### config.mk
export PLATFORM = asap7
export DESIGN_NAME = d_edge_interval_mon
export DESIGN_NICKNAME = d
export VERILOG_FILES = /design/src/rtl/d_edge_interval_mon.sv
export SDC_FILE = /design/constraint.sdc
export NUM_CORES = 1
export LEC_CHECK = 0
export BUFFER_PORTS_ARGS = -buffer_cell BUFx2_ASAP7_75t_R
export CAP_MARGIN = 20
export CORE_MARGIN = 2
export CORE_UTILIZATION = 60
export CORNER = BC
export CTS_CLUSTER_SIZE = 14
export DETAILED_ROUTE_END_ITERATION = 10
export PLACE_DENSITY_LB_ADDON = 0.12
export SYNTH_ARGS = -nofsm -noshare
export SYNTH_HDL_FRONTEND = slang
export SYNTH_SLANG_ARGS = --single-unit
### constraint.sdc
# times in ps, capacitances in fF
create_clock -name clk -period 355 [get_ports clk]
set_input_delay 0 -clock clk [delete_from_list [all_inputs] [get_ports clk]]
set_output_delay 0 -clock clk [all_outputs]
set_load 5 [all_outputs]
### src/rtl/d_edge_interval_mon.sv
// Transition monitor for a single data line: queues {level, interval, saturated} records per edge.
// Optional macro EDGE_MON_SYNC_EN adds a synchronizer stage for an asynchronous d_in.
module d_edge_interval_mon #(
  parameter int CNT_W   = 8,
  parameter int FIFO_AW = 2
) (
  input  logic               clk,
  input  logic               reset,
  input  logic               d_in,
  input  logic               cap_ready,
  input  logic               ovf_clr,
  output logic               cap_valid,
  output logic               cap_level,
  output logic [CNT_W-1:0]   cap_interval,
  output logic               cap_sat,
  output logic [FIFO_AW:0]   fifo_count,
  output logic               overflow,
  output logic               d_level
);

  localparam int DEPTH = 1 << FIFO_AW;
  localparam int REC_W = CNT_W + 2;
  localparam logic [CNT_W-1:0]   MAX_CNT  = '1;
  localparam logic [FIFO_AW:0]   FULL_CNT = {1'b1, {FIFO_AW{1'b0}}};

  logic w_src;
  logic w_src_vld;

`ifdef EDGE_MON_SYNC_EN
  logic r_meta;
  logic r_meta_vld;

  // r_meta plus r_d_s form the two synchronizer flops; arming waits until r_meta holds a real sample
  always_ff @(posedge clk or posedge reset) begin
    if (reset) begin
      r_meta     <= 1'b0;
      r_meta_vld <= 1'b0;
    end else begin
      r_meta     <= d_in;
      r_meta_vld <= 1'b1;
    end
  end

  assign w_src     = r_meta;
  assign w_src_vld = r_meta_vld;
`else
  assign w_src     = d_in;
  assign w_src_vld = 1'b1;
`endif

  logic r_d_s;
  logic r_d_prev;
  logic r_armed;
  logic [CNT_W-1:0] r_cnt;

  logic             w_edge;
  logic [CNT_W:0]   w_cnt_inc;
  logic             w_sat;
  logic [CNT_W-1:0] w_interval;

  assign w_edge     = r_armed & (r_d_s ^ r_d_prev);
  assign w_cnt_inc  = {1'b0, r_cnt} + {{CNT_W{1'b0}}, 1'b1};
  assign w_sat      = (w_cnt_inc >= {1'b0, MAX_CNT});
  assign w_interval = w_sat ? MAX_CNT : w_cnt_inc[CNT_W-1:0];

  // On the arm edge d_prev takes the value d_s is loading, so a static level never looks like an edge
  always_ff @(posedge clk or posedge reset) begin
    if (reset) begin
      r_d_s    <= 1'b0;
      r_d_prev <= 1'b0;
      r_armed  <= 1'b0;
      r_cnt    <= '0;
    end else begin
      r_d_s    <= w_src;
      r_d_prev <= r_armed ? r_d_s : w_src;
      if (!r_armed && w_src_vld)
        r_armed <= 1'b1;
      if (!r_armed || w_edge)
        r_cnt <= '0;
      else
        r_cnt <= w_interval;
    end
  end

  logic [REC_W-1:0] r_mem [DEPTH];
  logic [FIFO_AW:0] r_wr_ptr;
  logic [FIFO_AW:0] r_rd_ptr;
  logic             r_ovf;

  logic [FIFO_AW:0] w_count;
  logic             w_full;
  logic             w_pop;
  logic             w_push;
  logic             w_drop;
  logic [REC_W-1:0] w_rec;
  logic [REC_W-1:0] w_head;

  assign w_count = r_wr_ptr - r_rd_ptr;
  assign w_full  = (w_count == FULL_CNT);
  assign w_pop   = cap_valid & cap_ready;
  assign w_push  = w_edge & (~w_full | w_pop);
  assign w_drop  = w_edge & w_full & ~w_pop;
  assign w_rec   = {r_d_s, w_sat, w_interval};

  always_ff @(posedge clk or posedge reset) begin
    if (reset) begin
      for (int i = 0; i < DEPTH; i++)
        r_mem[i] <= '0;
      r_wr_ptr <= '0;
      r_rd_ptr <= '0;
      r_ovf    <= 1'b0;
    end else begin
      if (w_push) begin
        r_mem[r_wr_ptr[FIFO_AW-1:0]] <= w_rec;
        r_wr_ptr <= r_wr_ptr + 1'b1;
      end
      if (w_pop)
        r_rd_ptr <= r_rd_ptr + 1'b1;
      if (w_drop)
        r_ovf <= 1'b1;
      else if (ovf_clr)
        r_ovf <= 1'b0;
    end
  end

  // Show-ahead head read; fields read as zero while the queue is empty
  assign w_head     = r_mem[r_rd_ptr[FIFO_AW-1:0]];
  assign cap_valid  = (w_count != '0);
  assign {cap_level, cap_sat, cap_interval} = cap_valid ? w_head : '0;
  assign fifo_count = w_count;
  assign overflow   = r_ovf;
  assign d_level    = r_d_s;

endmodule
# Yosys cells after proc, flatten, opt, wreduce, memory -nomap -nowiden
# Index checks and enable logic that the tools add are counted.
# op_classes
add_sub_neg	4
order_cmp	4
eq_ne	1
muxes	12
bitwise	11
n_reduce_logical	5
# ops
op	count
$bwmux W40	1
$mux W10	4
$bmux W10 S2	1
$demux W10 S2	1
$mux W8	2
$add A8 B1 Y9 const B	1
$ge A9 B8 Y1 const B	1
$add A3 B1 Y3 const B	2
$ge A3 B3 Y1 const B	2
$not A2 Y3	2
$and A1 B1 Y1	5
$eq A3 B3 Y1 const B	1
$lt A3 B1 Y1 const B	1
$mux W1	3
$reduce_bool A3 Y1	1
$sub A3 B3 Y3	1
$not A1 Y1	2
$reduce_bool A2 Y1	1
$logic_and A1 B1 Y1	1
$logic_not A1 Y1	1
$logic_or A1 B1 Y1	1
$or A1 B1 Y1	1
$xor A1 B1 Y1	1
# word_totals
register_bits	58
in_bits	5
output_inout_bits	16
wordCells	48

# Logic depth before layout (Yosys ltp)
# Gate-level depths: netlist (run 1).
# logic_depth
word_depth	6
ltp_mapped	10
depth_no_buf	8

# Worst setup path before layout (run 1)
# Ideal clock, no wire load.
# synth_path
path_type	reg-to-reg
start	register r_rd_ptr[0]
end	register r_wr_ptr[2]
setup_time_ps	14.7
arrival_ps	318.2
required_ps	340.3
path_slack_ps	22.1
stages_incl_launch_ff	9
path_buffers	2
period_less_slack_ps	332.9
path_cell_list	DFFASRHQNx1 INVx1 BUFx2 AND2x2 FAx1 NOR3x1 AO21x1 BUFx6f XOR2x2
# synth_via
elab_chain_len	5
elab_cells_between_ends	7
classes_between	1 x add/sub; 1 x eq/ne; 4 x bitwise; 1 x reduce/logical
# synth_lines
item	line_no	text
from (decl)	87	logic [FIFO_AW:0] r_rd_ptr;
from (signal assigned)	118	r_rd_ptr <= r_rd_ptr + 1'b1;
$sub A3 B3 Y3 (*)	98	assign w_count = r_wr_ptr - r_rd_ptr;
via fifo_count[1]	16	output logic [FIFO_AW:0] fifo_count,
$reduce_bool A3 Y1 or $eq A3 B3 Y1 (tied branches)	128, 99	
$and A1 B1 Y1 or $not A1 Y1 (tied branches)	100, 101	
$or A1 B1 Y1 (*)	101	assign w_push = w_edge & (~w_full | w_pop);
$and A1 B1 Y1 (*)	101	
to (signal assigned)	115	r_wr_ptr <= r_wr_ptr + 1'b1;
to (decl)	86	logic [FIFO_AW:0] r_wr_ptr;
# The timed path passes the listed nets; every way through them passes the cells marked *.
# A chain may end at the register's enable or synchronous reset.

# Worst setup path in the final report (run 1)
# layout_path
start	register r_rd_ptr[0]
end	register r_mem[22] (netlist bit)
# layout_via
elab_chain_len	5
elab_cells_between_ends	7
classes_between	1 x add/sub; 1 x eq/ne; 4 x bitwise; 1 x reduce/logical
# layout_lines
item	line_no	text
$sub A3 B3 Y3 (*)	98	
$reduce_bool A3 Y1 or $eq A3 B3 Y1 (tied branches)	128, 99	
$and A1 B1 Y1 or $not A1 Y1 (tied branches)	100, 101	
$or A1 B1 Y1 (*)	101	
$and A1 B1 Y1 (*)	101	
to (signal, indexed assignment)	114	r_mem[r_wr_ptr[FIFO_AW-1:0]] <= w_rec;
to (decl)	85	logic [REC_W-1:0] r_mem [DEPTH];
# Mark *: on every way between the ends. The rest lies on a longest branch, timed or not.

==> reports/summary.json, run 1 <==
{
  "critical_path": {
    "required_time_worst_endpoint_ps": 386,
    "worst_r2r_startpoint": "r_rd_ptr[0]",
    "crit_arrival_ps": 345,
    "r2r_cells": 7,
    "slowest_stage": "AO21x1_ASAP7_75t_R",
    "r2r_setup_slack_ps": 41,
    "cp_max_fo": 19,
    "reg2reg_to": "r_mem[22]",
    "critical-path-max-stage-delay_ps": 67,
    "setup.worst_path.class": "reg2reg",
    "worstSetupStartpointType": "flip-flop",
    "worstSetupEndpointType": "flip-flop",
    "crit_chain": "INVx1 -> AND2x2 -> FAx1 -> NOR3x1 -> AO21x1 -> BUFx3 -> OA21x2"
  },
  "clock_network": {
    "post_cts_resize_count": 0,
    "cts-root-to-sink-buffers": 2,
    "worstSkewPairLatency_ps": 44,
    "worst_setup_hold_path_clk_slew_ps": 22,
    "clock_tree.htree_level_count": 3,
    "cts.root.buffer_cell": "BUFx2_ASAP7_75t_R",
    "cts_tree": "done",
    "numClockSinks": 58,
    "cts_inserted_buffers": 9
  },
  "place": {
    "finalWeightedCongestion": 0.550,
    "post-place-cells": 432,
    "placement.io_buffers": 20,
    "detailed_place_hpwl_um": 516
  },
  "synth": {
    "postSynthCellCount": 302,
    "async_flop_share_pct": 100,
    "syn_area_um2": 44.6,
    "postSynthAreaPerCell_um2": 0.148,
    "post_synth_num_cell_types": 28,
    "yosys_warnings": 1,
    "yosys-top-cells-area": "DFFASRHQNx1_ASAP7_75t_R 49%, NAND2x1_ASAP7_75t_R 12%, OA21x2_ASAP7_75t_R 12%, OA211x2_ASAP7_75t_R 5.2%, INVx1_ASAP7_75t_R 3.1%",
    "synth_top_area_share_pct": 49.3,
    "synth-seq-cells": 58,
    "synth-main-ff-cell": "DFFASRHQNx1_ASAP7_75t_R",
    "synth_area_leader_cell": "DFFASRHQNx1_ASAP7_75t_R",
    "synth_seq_area_share_pct": 49.3
  },
  "global_routing": {
    "grt_max_degree": 59,
    "grt_use_total_pct": 5.85,
    "grt_pass1_vias": 2600,
    "grt_pass1_wl_mm": 1.24,
    "globalRouteOverflowTotal": 0
  },
  "timing": {
    "finalHoldWorstSlack_ps": -3.65,
    "worst_max_slew_margin_expressed_relative_to_the_limit_pct": 53.7,
    "rsz0062_at_grt": "false",
    "max_slew.worst_pin.slew_ps": 148,
    "slew_viol_final": 0,
    "fin_tns_setup_ps": 0,
    "timing.clock.skew_ps": 3.44,
    "finalCriticalPeriod_ps": 314,
    "final.period_utilization_pct": 88.3,
    "timing_hold_violations_final": 6,
    "max_clock_freq_mhz": 3190,
    "timing.final.setup_violations": 0
  },
  "flow_run": {
    "max-cap-violations": 0
  },
  "status": {
    "failing_checks": "hold timing",
    "run_status": "finished, violations left"
  },
  "cells_and_area": {
    "layout.nets": 400,
    "drive_gt1_share_pct": 37.3,
    "finalNonFillerCells": 461,
    "area_growth_pct": 17.4,
    "filler_cell_count": 371,
    "diodes": 0
  },
  "route": {
    "antenna_violating_nets_post_route": 0,
    "wire_per_inst_um": 1.63,
    "detailedRoute.firstPassIterationCount": 2,
    "routed_wirelength_um": 750,
    "dr_total_vias": 2918,
    "drt_iter0_markers": 140,
    "route.detailed.vias_per_inst": 6.33,
    "drc": 0
  },
  "worst_hold_path": {
    "hold_path_class": "in2async"
  },
  "die": {
    "die-area_um2": 159,
    "dieHeight_um": 12.6,
    "die-width_um": 12.6,
    "floorplan.initialDensity_pct": 62.5,
    "core.rowCount": 31,
    "boundaryPins": 21,
    "coreArea_um2": 71.4
  },
  "pwr": {
    "total_leakage_power_nw": 25.0,
    "irDropWorstVdd_v": 0.00734,
    "cellPowerDensity_mw_per_mm2": 29600
  }
}
-- cells in the final DEF (no fill, tap or decap), drive strengths merged --
| master | netlist | routed |
|---|---|---|
| TIEHI | 1 | 59 |
| INV | 32 | 32 |
| AND3 | 3 | 3 |
| OA211 | 20 | 20 |
| NOR2 | 6 | 6 |
| XNOR2 | 4 | 4 |
| FA | 1 | 1 |
| XOR2 | 5 | 5 |
| OR4 | 6 | 6 |
| NAND2 | 63 | 63 |
| BUF | 17 | 56 |
| AO32 | 1 | 1 |
| OR2 | 1 | 1 |
| AOI211 | 1 | 1 |
| OAI21 | 4 | 4 |
| NOR3 | 1 | 1 |
| OR3 | 5 | 5 |
| AO21 | 7 | 7 |
| AND2 | 11 | 11 |
| OA21 | 51 | 51 |
| DFFASRHQN | 58 | 58 |
| AOI21 | 3 | 3 |
| NAND3 | 1 | 1 |
-- layer usage --
layer	vias up	GRT usage [%]	routed length, um	part of all wire, %
M1	1112	-	-	-
M2	1615	13.9	288	38
M3	164	11.4	374	50
M4	27	1.45	71	9.5
M5	0	1.83	17	2.3
M6	0	0	0	0
M7	-	0	0	0
-- power by group --
| group | leakage [nW] | internal, mW | switching (mW) | total (mW) |
|---|---|---|---|---|
| combinational | 16.9 | 0.428 | 0.444 | 0.872 |
| sequential | 6.74 | 0.385 | 0.0893 | 0.474 |
| clock | 1.42 | 0.119 | 0.0868 | 0.205 |
-- through the flow --
stage	setup slack (ps)	area [um2]	hold slack, ps	power [mW]	utilization [%]
6_report	41.4	52.4	-3.65	1.55	73.3
5_1_grt	28.8	52.4	4.79	1.61	73.3
4_1_cts	42.7	52.3	0.0922	1.56	73.2
3_5_place_dp	48.2	49.6	2.08	1.35	69.4
3_3_place_gp	52.9	49.6	1.69	1.34	69.4
2_1_floorplan	22.1	47.1	-9.97	1.22	-
-- cells in the mapped netlist, types with 4 or more instances --
cell	instances
AND2x2_ASAP7_75t_R	10
AO21x1_ASAP7_75t_R	7
BUFx2_ASAP7_75t_R	11
BUFx3_ASAP7_75t_R	4
DFFASRHQNx1_ASAP7_75t_R	58
INVx1_ASAP7_75t_R	32
NAND2x1_ASAP7_75t_R	63
NOR2x1_ASAP7_75t_R	6
OA211x2_ASAP7_75t_R	20
OA21x2_ASAP7_75t_R	51
OAI21x1_ASAP7_75t_R	4
OR4x1_ASAP7_75t_R	6
XOR2x2_ASAP7_75t_R	5
-- how the worst max path moves through the flow --
stage | from | end | slack, ps
after global routing | r_rd_ptr[0] | r_mem[23] | 29
after CTS | r_rd_ptr[0] | cap_sat | 43
after global placement | r_rd_ptr[0] | r_mem[22] | 53
after floorplan | r_rd_ptr[0] | r_wr_ptr[2] | 22
after detailed placement | r_rd_ptr[0] | r_mem[22] | 48
final | r_rd_ptr[0] | r_mem[22] | 41
-- flip-flops by register name (all words and copies together), names as in the netlist --
name	count
d_level	1
r_mem	40
r_cnt	8
r_rd_ptr	3
r_wr_ptr	3
r_armed	1
overflow	1
r_d_prev	1
-- area by class of cell --
cell class | instances | area, um2 | area share [%]
multi-input cells | 194 | 19.7 | 37.7
inverters | 32 | 1.40 | 2.67
tie cells | 59 | 2.58 | 4.93
clock buffers | 16 | 1.84 | 3.51
repair buffers | 40 | 3.02 | 5.76
flip-flops and latches | 58 | 22.0 | 42.0
well taps | 62 | 1.81 | 3.45
-- logic make-up (layout without fill, tap and decap cells) --
kind of cell	Yosys count	after routing	synth area share, %
and+or+nand+nor	97	97	19.7
xor gates and xnor gates	9	9	3.27
AOI/OAI and AO/OA	87	87	20.8
other	1	59	0.0981
buffers and inverters	49	88	6.37
adders and majority gates	1	1	0.458
DFF	58	58	49.3
-- critical path, delay by kind of cell (launching register included) --
| kind | cells | cell delay (ps) |
|---|---|---|
| AOI/OAI and AO/OA | 2 | 83 |
| DFF | 1 | 45 |
| buffers and inverters | 2 | 54 |
| adders and majority gates | 1 | 54 |
| and+or+nand+nor | 2 | 58 |
-- repair_timing --
action | 4_1_cts | 5_1_grt
setup buffers | 0 | 0
hold buffers | 12 | 1
hold endpoints to repair | 62 | 1
Power figures use the tool's default switching activity.
==> run 2, diff against run 1 <==
--- a/config.mk
+++ b/config.mk
@@ -12,6 +12,7 @@
 export CORNER = BC
 export CTS_CLUSTER_SIZE = 14
 export DETAILED_ROUTE_END_ITERATION = 10
+export MAX_ROUTING_LAYER = M5
 export PLACE_DENSITY_LB_ADDON = 0.12
 export SYNTH_ARGS = -nofsm -noshare
 export SYNTH_HDL_FRONTEND = slang
==> reports/summary.json, run 2 (synthesized netlist as in run 1, its figures left out) <==
{
  "critical_path": {
    "setup.worst_path.class": "reg2reg",
    "worst_r2r_startpoint": "r_rd_ptr[0]",
    "crit_arrival": {"value": 354, "unit": "ps", "change": "+9 ps"},
    "required_time_worst_endpoint": {"value": 387, "unit": "ps", "change": "about the same"},
    "crit_chain": "INVx1 -> AND2x2 -> FAx1 -> NOR3x1 -> AO21x1 -> BUFx3 -> OA21x2",
    "r2r_cells": {"value": 7, "change": "unchanged"},
    "worstSetupStartpointType": "flip-flop",
    "critical-path-max-stage-delay": {"value": 67, "unit": "ps", "change": "about the same"},
    "cp-startpoint": "r_rd_ptr[0]",
    "r2r_setup_slack": {"value": 33, "unit": "ps", "change": "-8 ps"},
    "reg2reg_to": "r_mem[22]",
    "critPathCapture": "r_mem[22]",
    "cp_max_fo": {"value": 19, "change": "unchanged"},
    "slowest_stage": "AO21x1_ASAP7_75t_R",
    "worstSetupEndpointType": "flip-flop"
  },
  "global_routing": {
    "grt_use_total": {"value": 7.73, "unit": "%", "change": "+1.9 points"},
    "grt_pass1_vias": {"value": 2585, "change": "-0.58%"},
    "grt_max_degree": {"value": 59, "change": "unchanged"},
    "grt_pass1_wl": {"value": 1.25, "unit": "mm", "change": "+0.97%"},
    "globalRouteOverflowTotal": {"value": 0, "change": "unchanged"}
  },
  "clock_network": {
    "cts_setup_buffers": {"value": 0, "change": "unchanged"},
    "worst_setup_hold_path_clk_slew": {"value": 25, "unit": "ps", "change": "+3 ps"},
    "post_cts_resize_count": {"value": 0, "change": "unchanged"},
    "cts-root-to-sink-buffers": {"value": 2, "change": "unchanged"},
    "clock_tree.htree_level_count": {"value": 3, "change": "unchanged"},
    "cts_tree": "done",
    "numClockSinks": {"value": 58, "change": "unchanged"},
    "worstSkewPairLatency": {"value": 45, "unit": "ps", "change": "+2 ps"},
    "cts.root.buffer_cell": "BUFx2_ASAP7_75t_R",
    "hold_buffer_count_at_cts": {"value": 13, "change": "+1"},
    "cts_inserted_buffers": {"value": 9, "change": "unchanged"}
  },
  "cells_and_area": {
    "filler_cell_count": {"value": 378, "change": "+1.9%"},
    "drive_gt1_share": {"value": 37.5, "unit": "%", "change": "+0.16 points"},
    "layout.nets": {"value": 401, "change": "+0.25%"},
    "diodes": {"value": 0, "change": "unchanged"},
    "area_growth_pct": 16.4,
    "reg_top3": "r_mem: 40 flops, r_cnt: 8 flops",
    "largest_register": "r_mem",
    "largest_register_ffs": {"value": 40, "change": "unchanged"},
    "layout_commonest_cell": "NAND2x1_ASAP7_75t_R",
    "final_cell_mix": "63 x NAND2x1_ASAP7_75t_R, 59 x TIEHIx1_ASAP7_75t_R, 58 x DFFASRHQNx1_ASAP7_75t_R"
  },
  "die": {
    "floorplan.initialDensity": {"value": 62.5, "unit": "%", "change": "unchanged"},
    "boundaryPins": {"value": 21, "change": "unchanged"},
    "core.rowCount": {"value": 31, "change": "unchanged"},
    "die-area": {"value": 159, "unit": "um2", "change": "unchanged"},
    "dieHeight": {"value": 12.6, "unit": "um", "change": "unchanged"},
    "coreArea": {"value": 71.4, "unit": "um2", "change": "unchanged"},
    "die-width": {"value": 12.6, "unit": "um", "change": "unchanged"}
  },
  "route": {
    "antenna_violating_nets_post_route": {"value": 0, "change": "unchanged"},
    "route.detailed.vias_per_inst": {"value": 6.31, "change": "-0.25%"},
    "dr_total_vias": {"value": 2917, "change": "-0.034%"},
    "drt_iter0_markers": {"value": 119, "change": "-15%"},
    "wire_per_inst": {"value": 1.65, "unit": "um", "change": "+1.2%"},
    "detailedRoute.firstPassIterationCount": {"value": 4, "change": "+2"},
    "routed_wirelength": {"value": 761, "unit": "um", "change": "+1.5%"},
    "drc": {"value": 0, "change": "unchanged"}
  },
  "pwr": {
    "irDropWorstVdd": {"value": 0.00698, "unit": "V", "change": "-5.0%"},
    "power": {"value": 1.51, "unit": "mW", "change": "-2.9%"},
    "cellPowerDensity": {"value": 29000, "unit": "mW/mm2", "change": "-2.0%"},
    "total_leakage_power": {"value": 24.6, "unit": "nW", "change": "-1.9%"}
  },
  "timing": {
    "timing.clock.skew": {"value": 4.05, "unit": "ps", "change": "+0.611 ps"},
    "max_clock_freq": {"value": 3110, "unit": "MHz", "change": "-2.6%"},
    "rsz0062_at_grt": "false",
    "finalCriticalPeriod": {"value": 322, "unit": "ps", "change": "+8.24 ps"},
    "finalHoldWorstSlack": {"value": 4.15, "unit": "ps", "change": "+7.80 ps"},
    "final.period_utilization": {"value": 90.6, "unit": "%", "change": "+2.3 points"},
    "timing_hold_violations_final": {"value": 0, "change": "-6"},
    "timing.final.setup_violations": {"value": 0, "change": "unchanged"},
    "max_slew.worst_pin.slew": {"value": 147, "unit": "ps", "change": "-1.13 ps"},
    "fin_tns_setup": {"value": 0, "unit": "ps", "change": "unchanged"},
    "worst_max_slew_margin_expressed_relative_to_the_limit": {"value": 54.0, "unit": "%", "change": "+0.35 points"},
    "slew_viol_final": {"value": 0, "change": "unchanged"}
  },
  "flow_run": {
    "max-cap-violations": {"value": 0, "change": "unchanged"}
  },
  "place": {
    "placement.io_buffers": {"value": 20, "change": "unchanged"},
    "finalWeightedCongestion": {"value": 0.596, "change": "+8.2%"},
    "detailed_place_hpwl": {"value": 519, "unit": "um", "change": "+0.72%"}
  },
  "worst_hold_path": {
    "hold_path_class": "in2async"
  },
  "status": {
    "run_status": "completed"
  }
}
run 2: cell types whose count changed in the layout (fill, tap and decap cells not counted):
cell                change
BUFx12_ASAP7_75t_R      -1
INVx5_ASAP7_75t_R       +1
INVx3_ASAP7_75t_R       +3
INVx4_ASAP7_75t_R       +2
BUFx8_ASAP7_75t_R       -4
run 2: metal layers:
layer  up-vias  global-route usage [%]  wire [um]
M6           0                       -          0
M1        1115                       -          -
M3         173                    11.9        388
M2        1607                    13.6        289
M5           0                    2.01         19
M7           -                       -          0
M4          22                    1.42         63
run 2: worst max-delay path: cells and delay by family, from the launching register on:
family / cells / cell delay, ps
AO/OA/AOI/OAI: 2 / 83
adder cells (fa/ha/maj): 1 / 56
buffers and inverters: 2 / 56
flip-flops: 1 / 46
AND/OR/NAND/NOR: 2 / 60
run 2: layout make-up:
type,instances,area (um2),area share (%)
sequential,58,22.0,42.3
multi-input combinational,194,19.7,38.0
timing repair buffer,41,3.09,5.95
tie,59,2.58,4.97
tap,62,1.81,3.48
inverter,32,1.40,2.70
clock buffer,10,0.831,1.60
clock inverter,6,0.496,0.955
run 2: how the worst min path moves through the flow:
stage,startpoint,to
2_1_floorplan,d_in,d_level
3_3_place_gp,d_in,d_level
3_5_place_dp,d_in,d_level
4_1_cts,reset,overflow
5_1_grt,cap_ready,r_rd_ptr[2]
6_report,reset,overflow
run 2: power by group:
part	internal [mW]	switching, mW	total [mW]
registers	0.385	0.0892	0.474
logic	0.429	0.448	0.876
clock network	0.0566	0.100	0.157
total	0.870	0.637	1.51
run 2: through the flow:
step	setup slack [ps]	instances	cell area [um2]	utilization (%)
global placement	52.5	432	49.6	69.4
CTS	39.5	461	51.8	72.6
floorplan	22.1	360	47.1	-
detailed placement	45.9	432	49.6	69.4
global route	22.3	462	51.9	72.7
finish	33.2	462	51.9	72.7
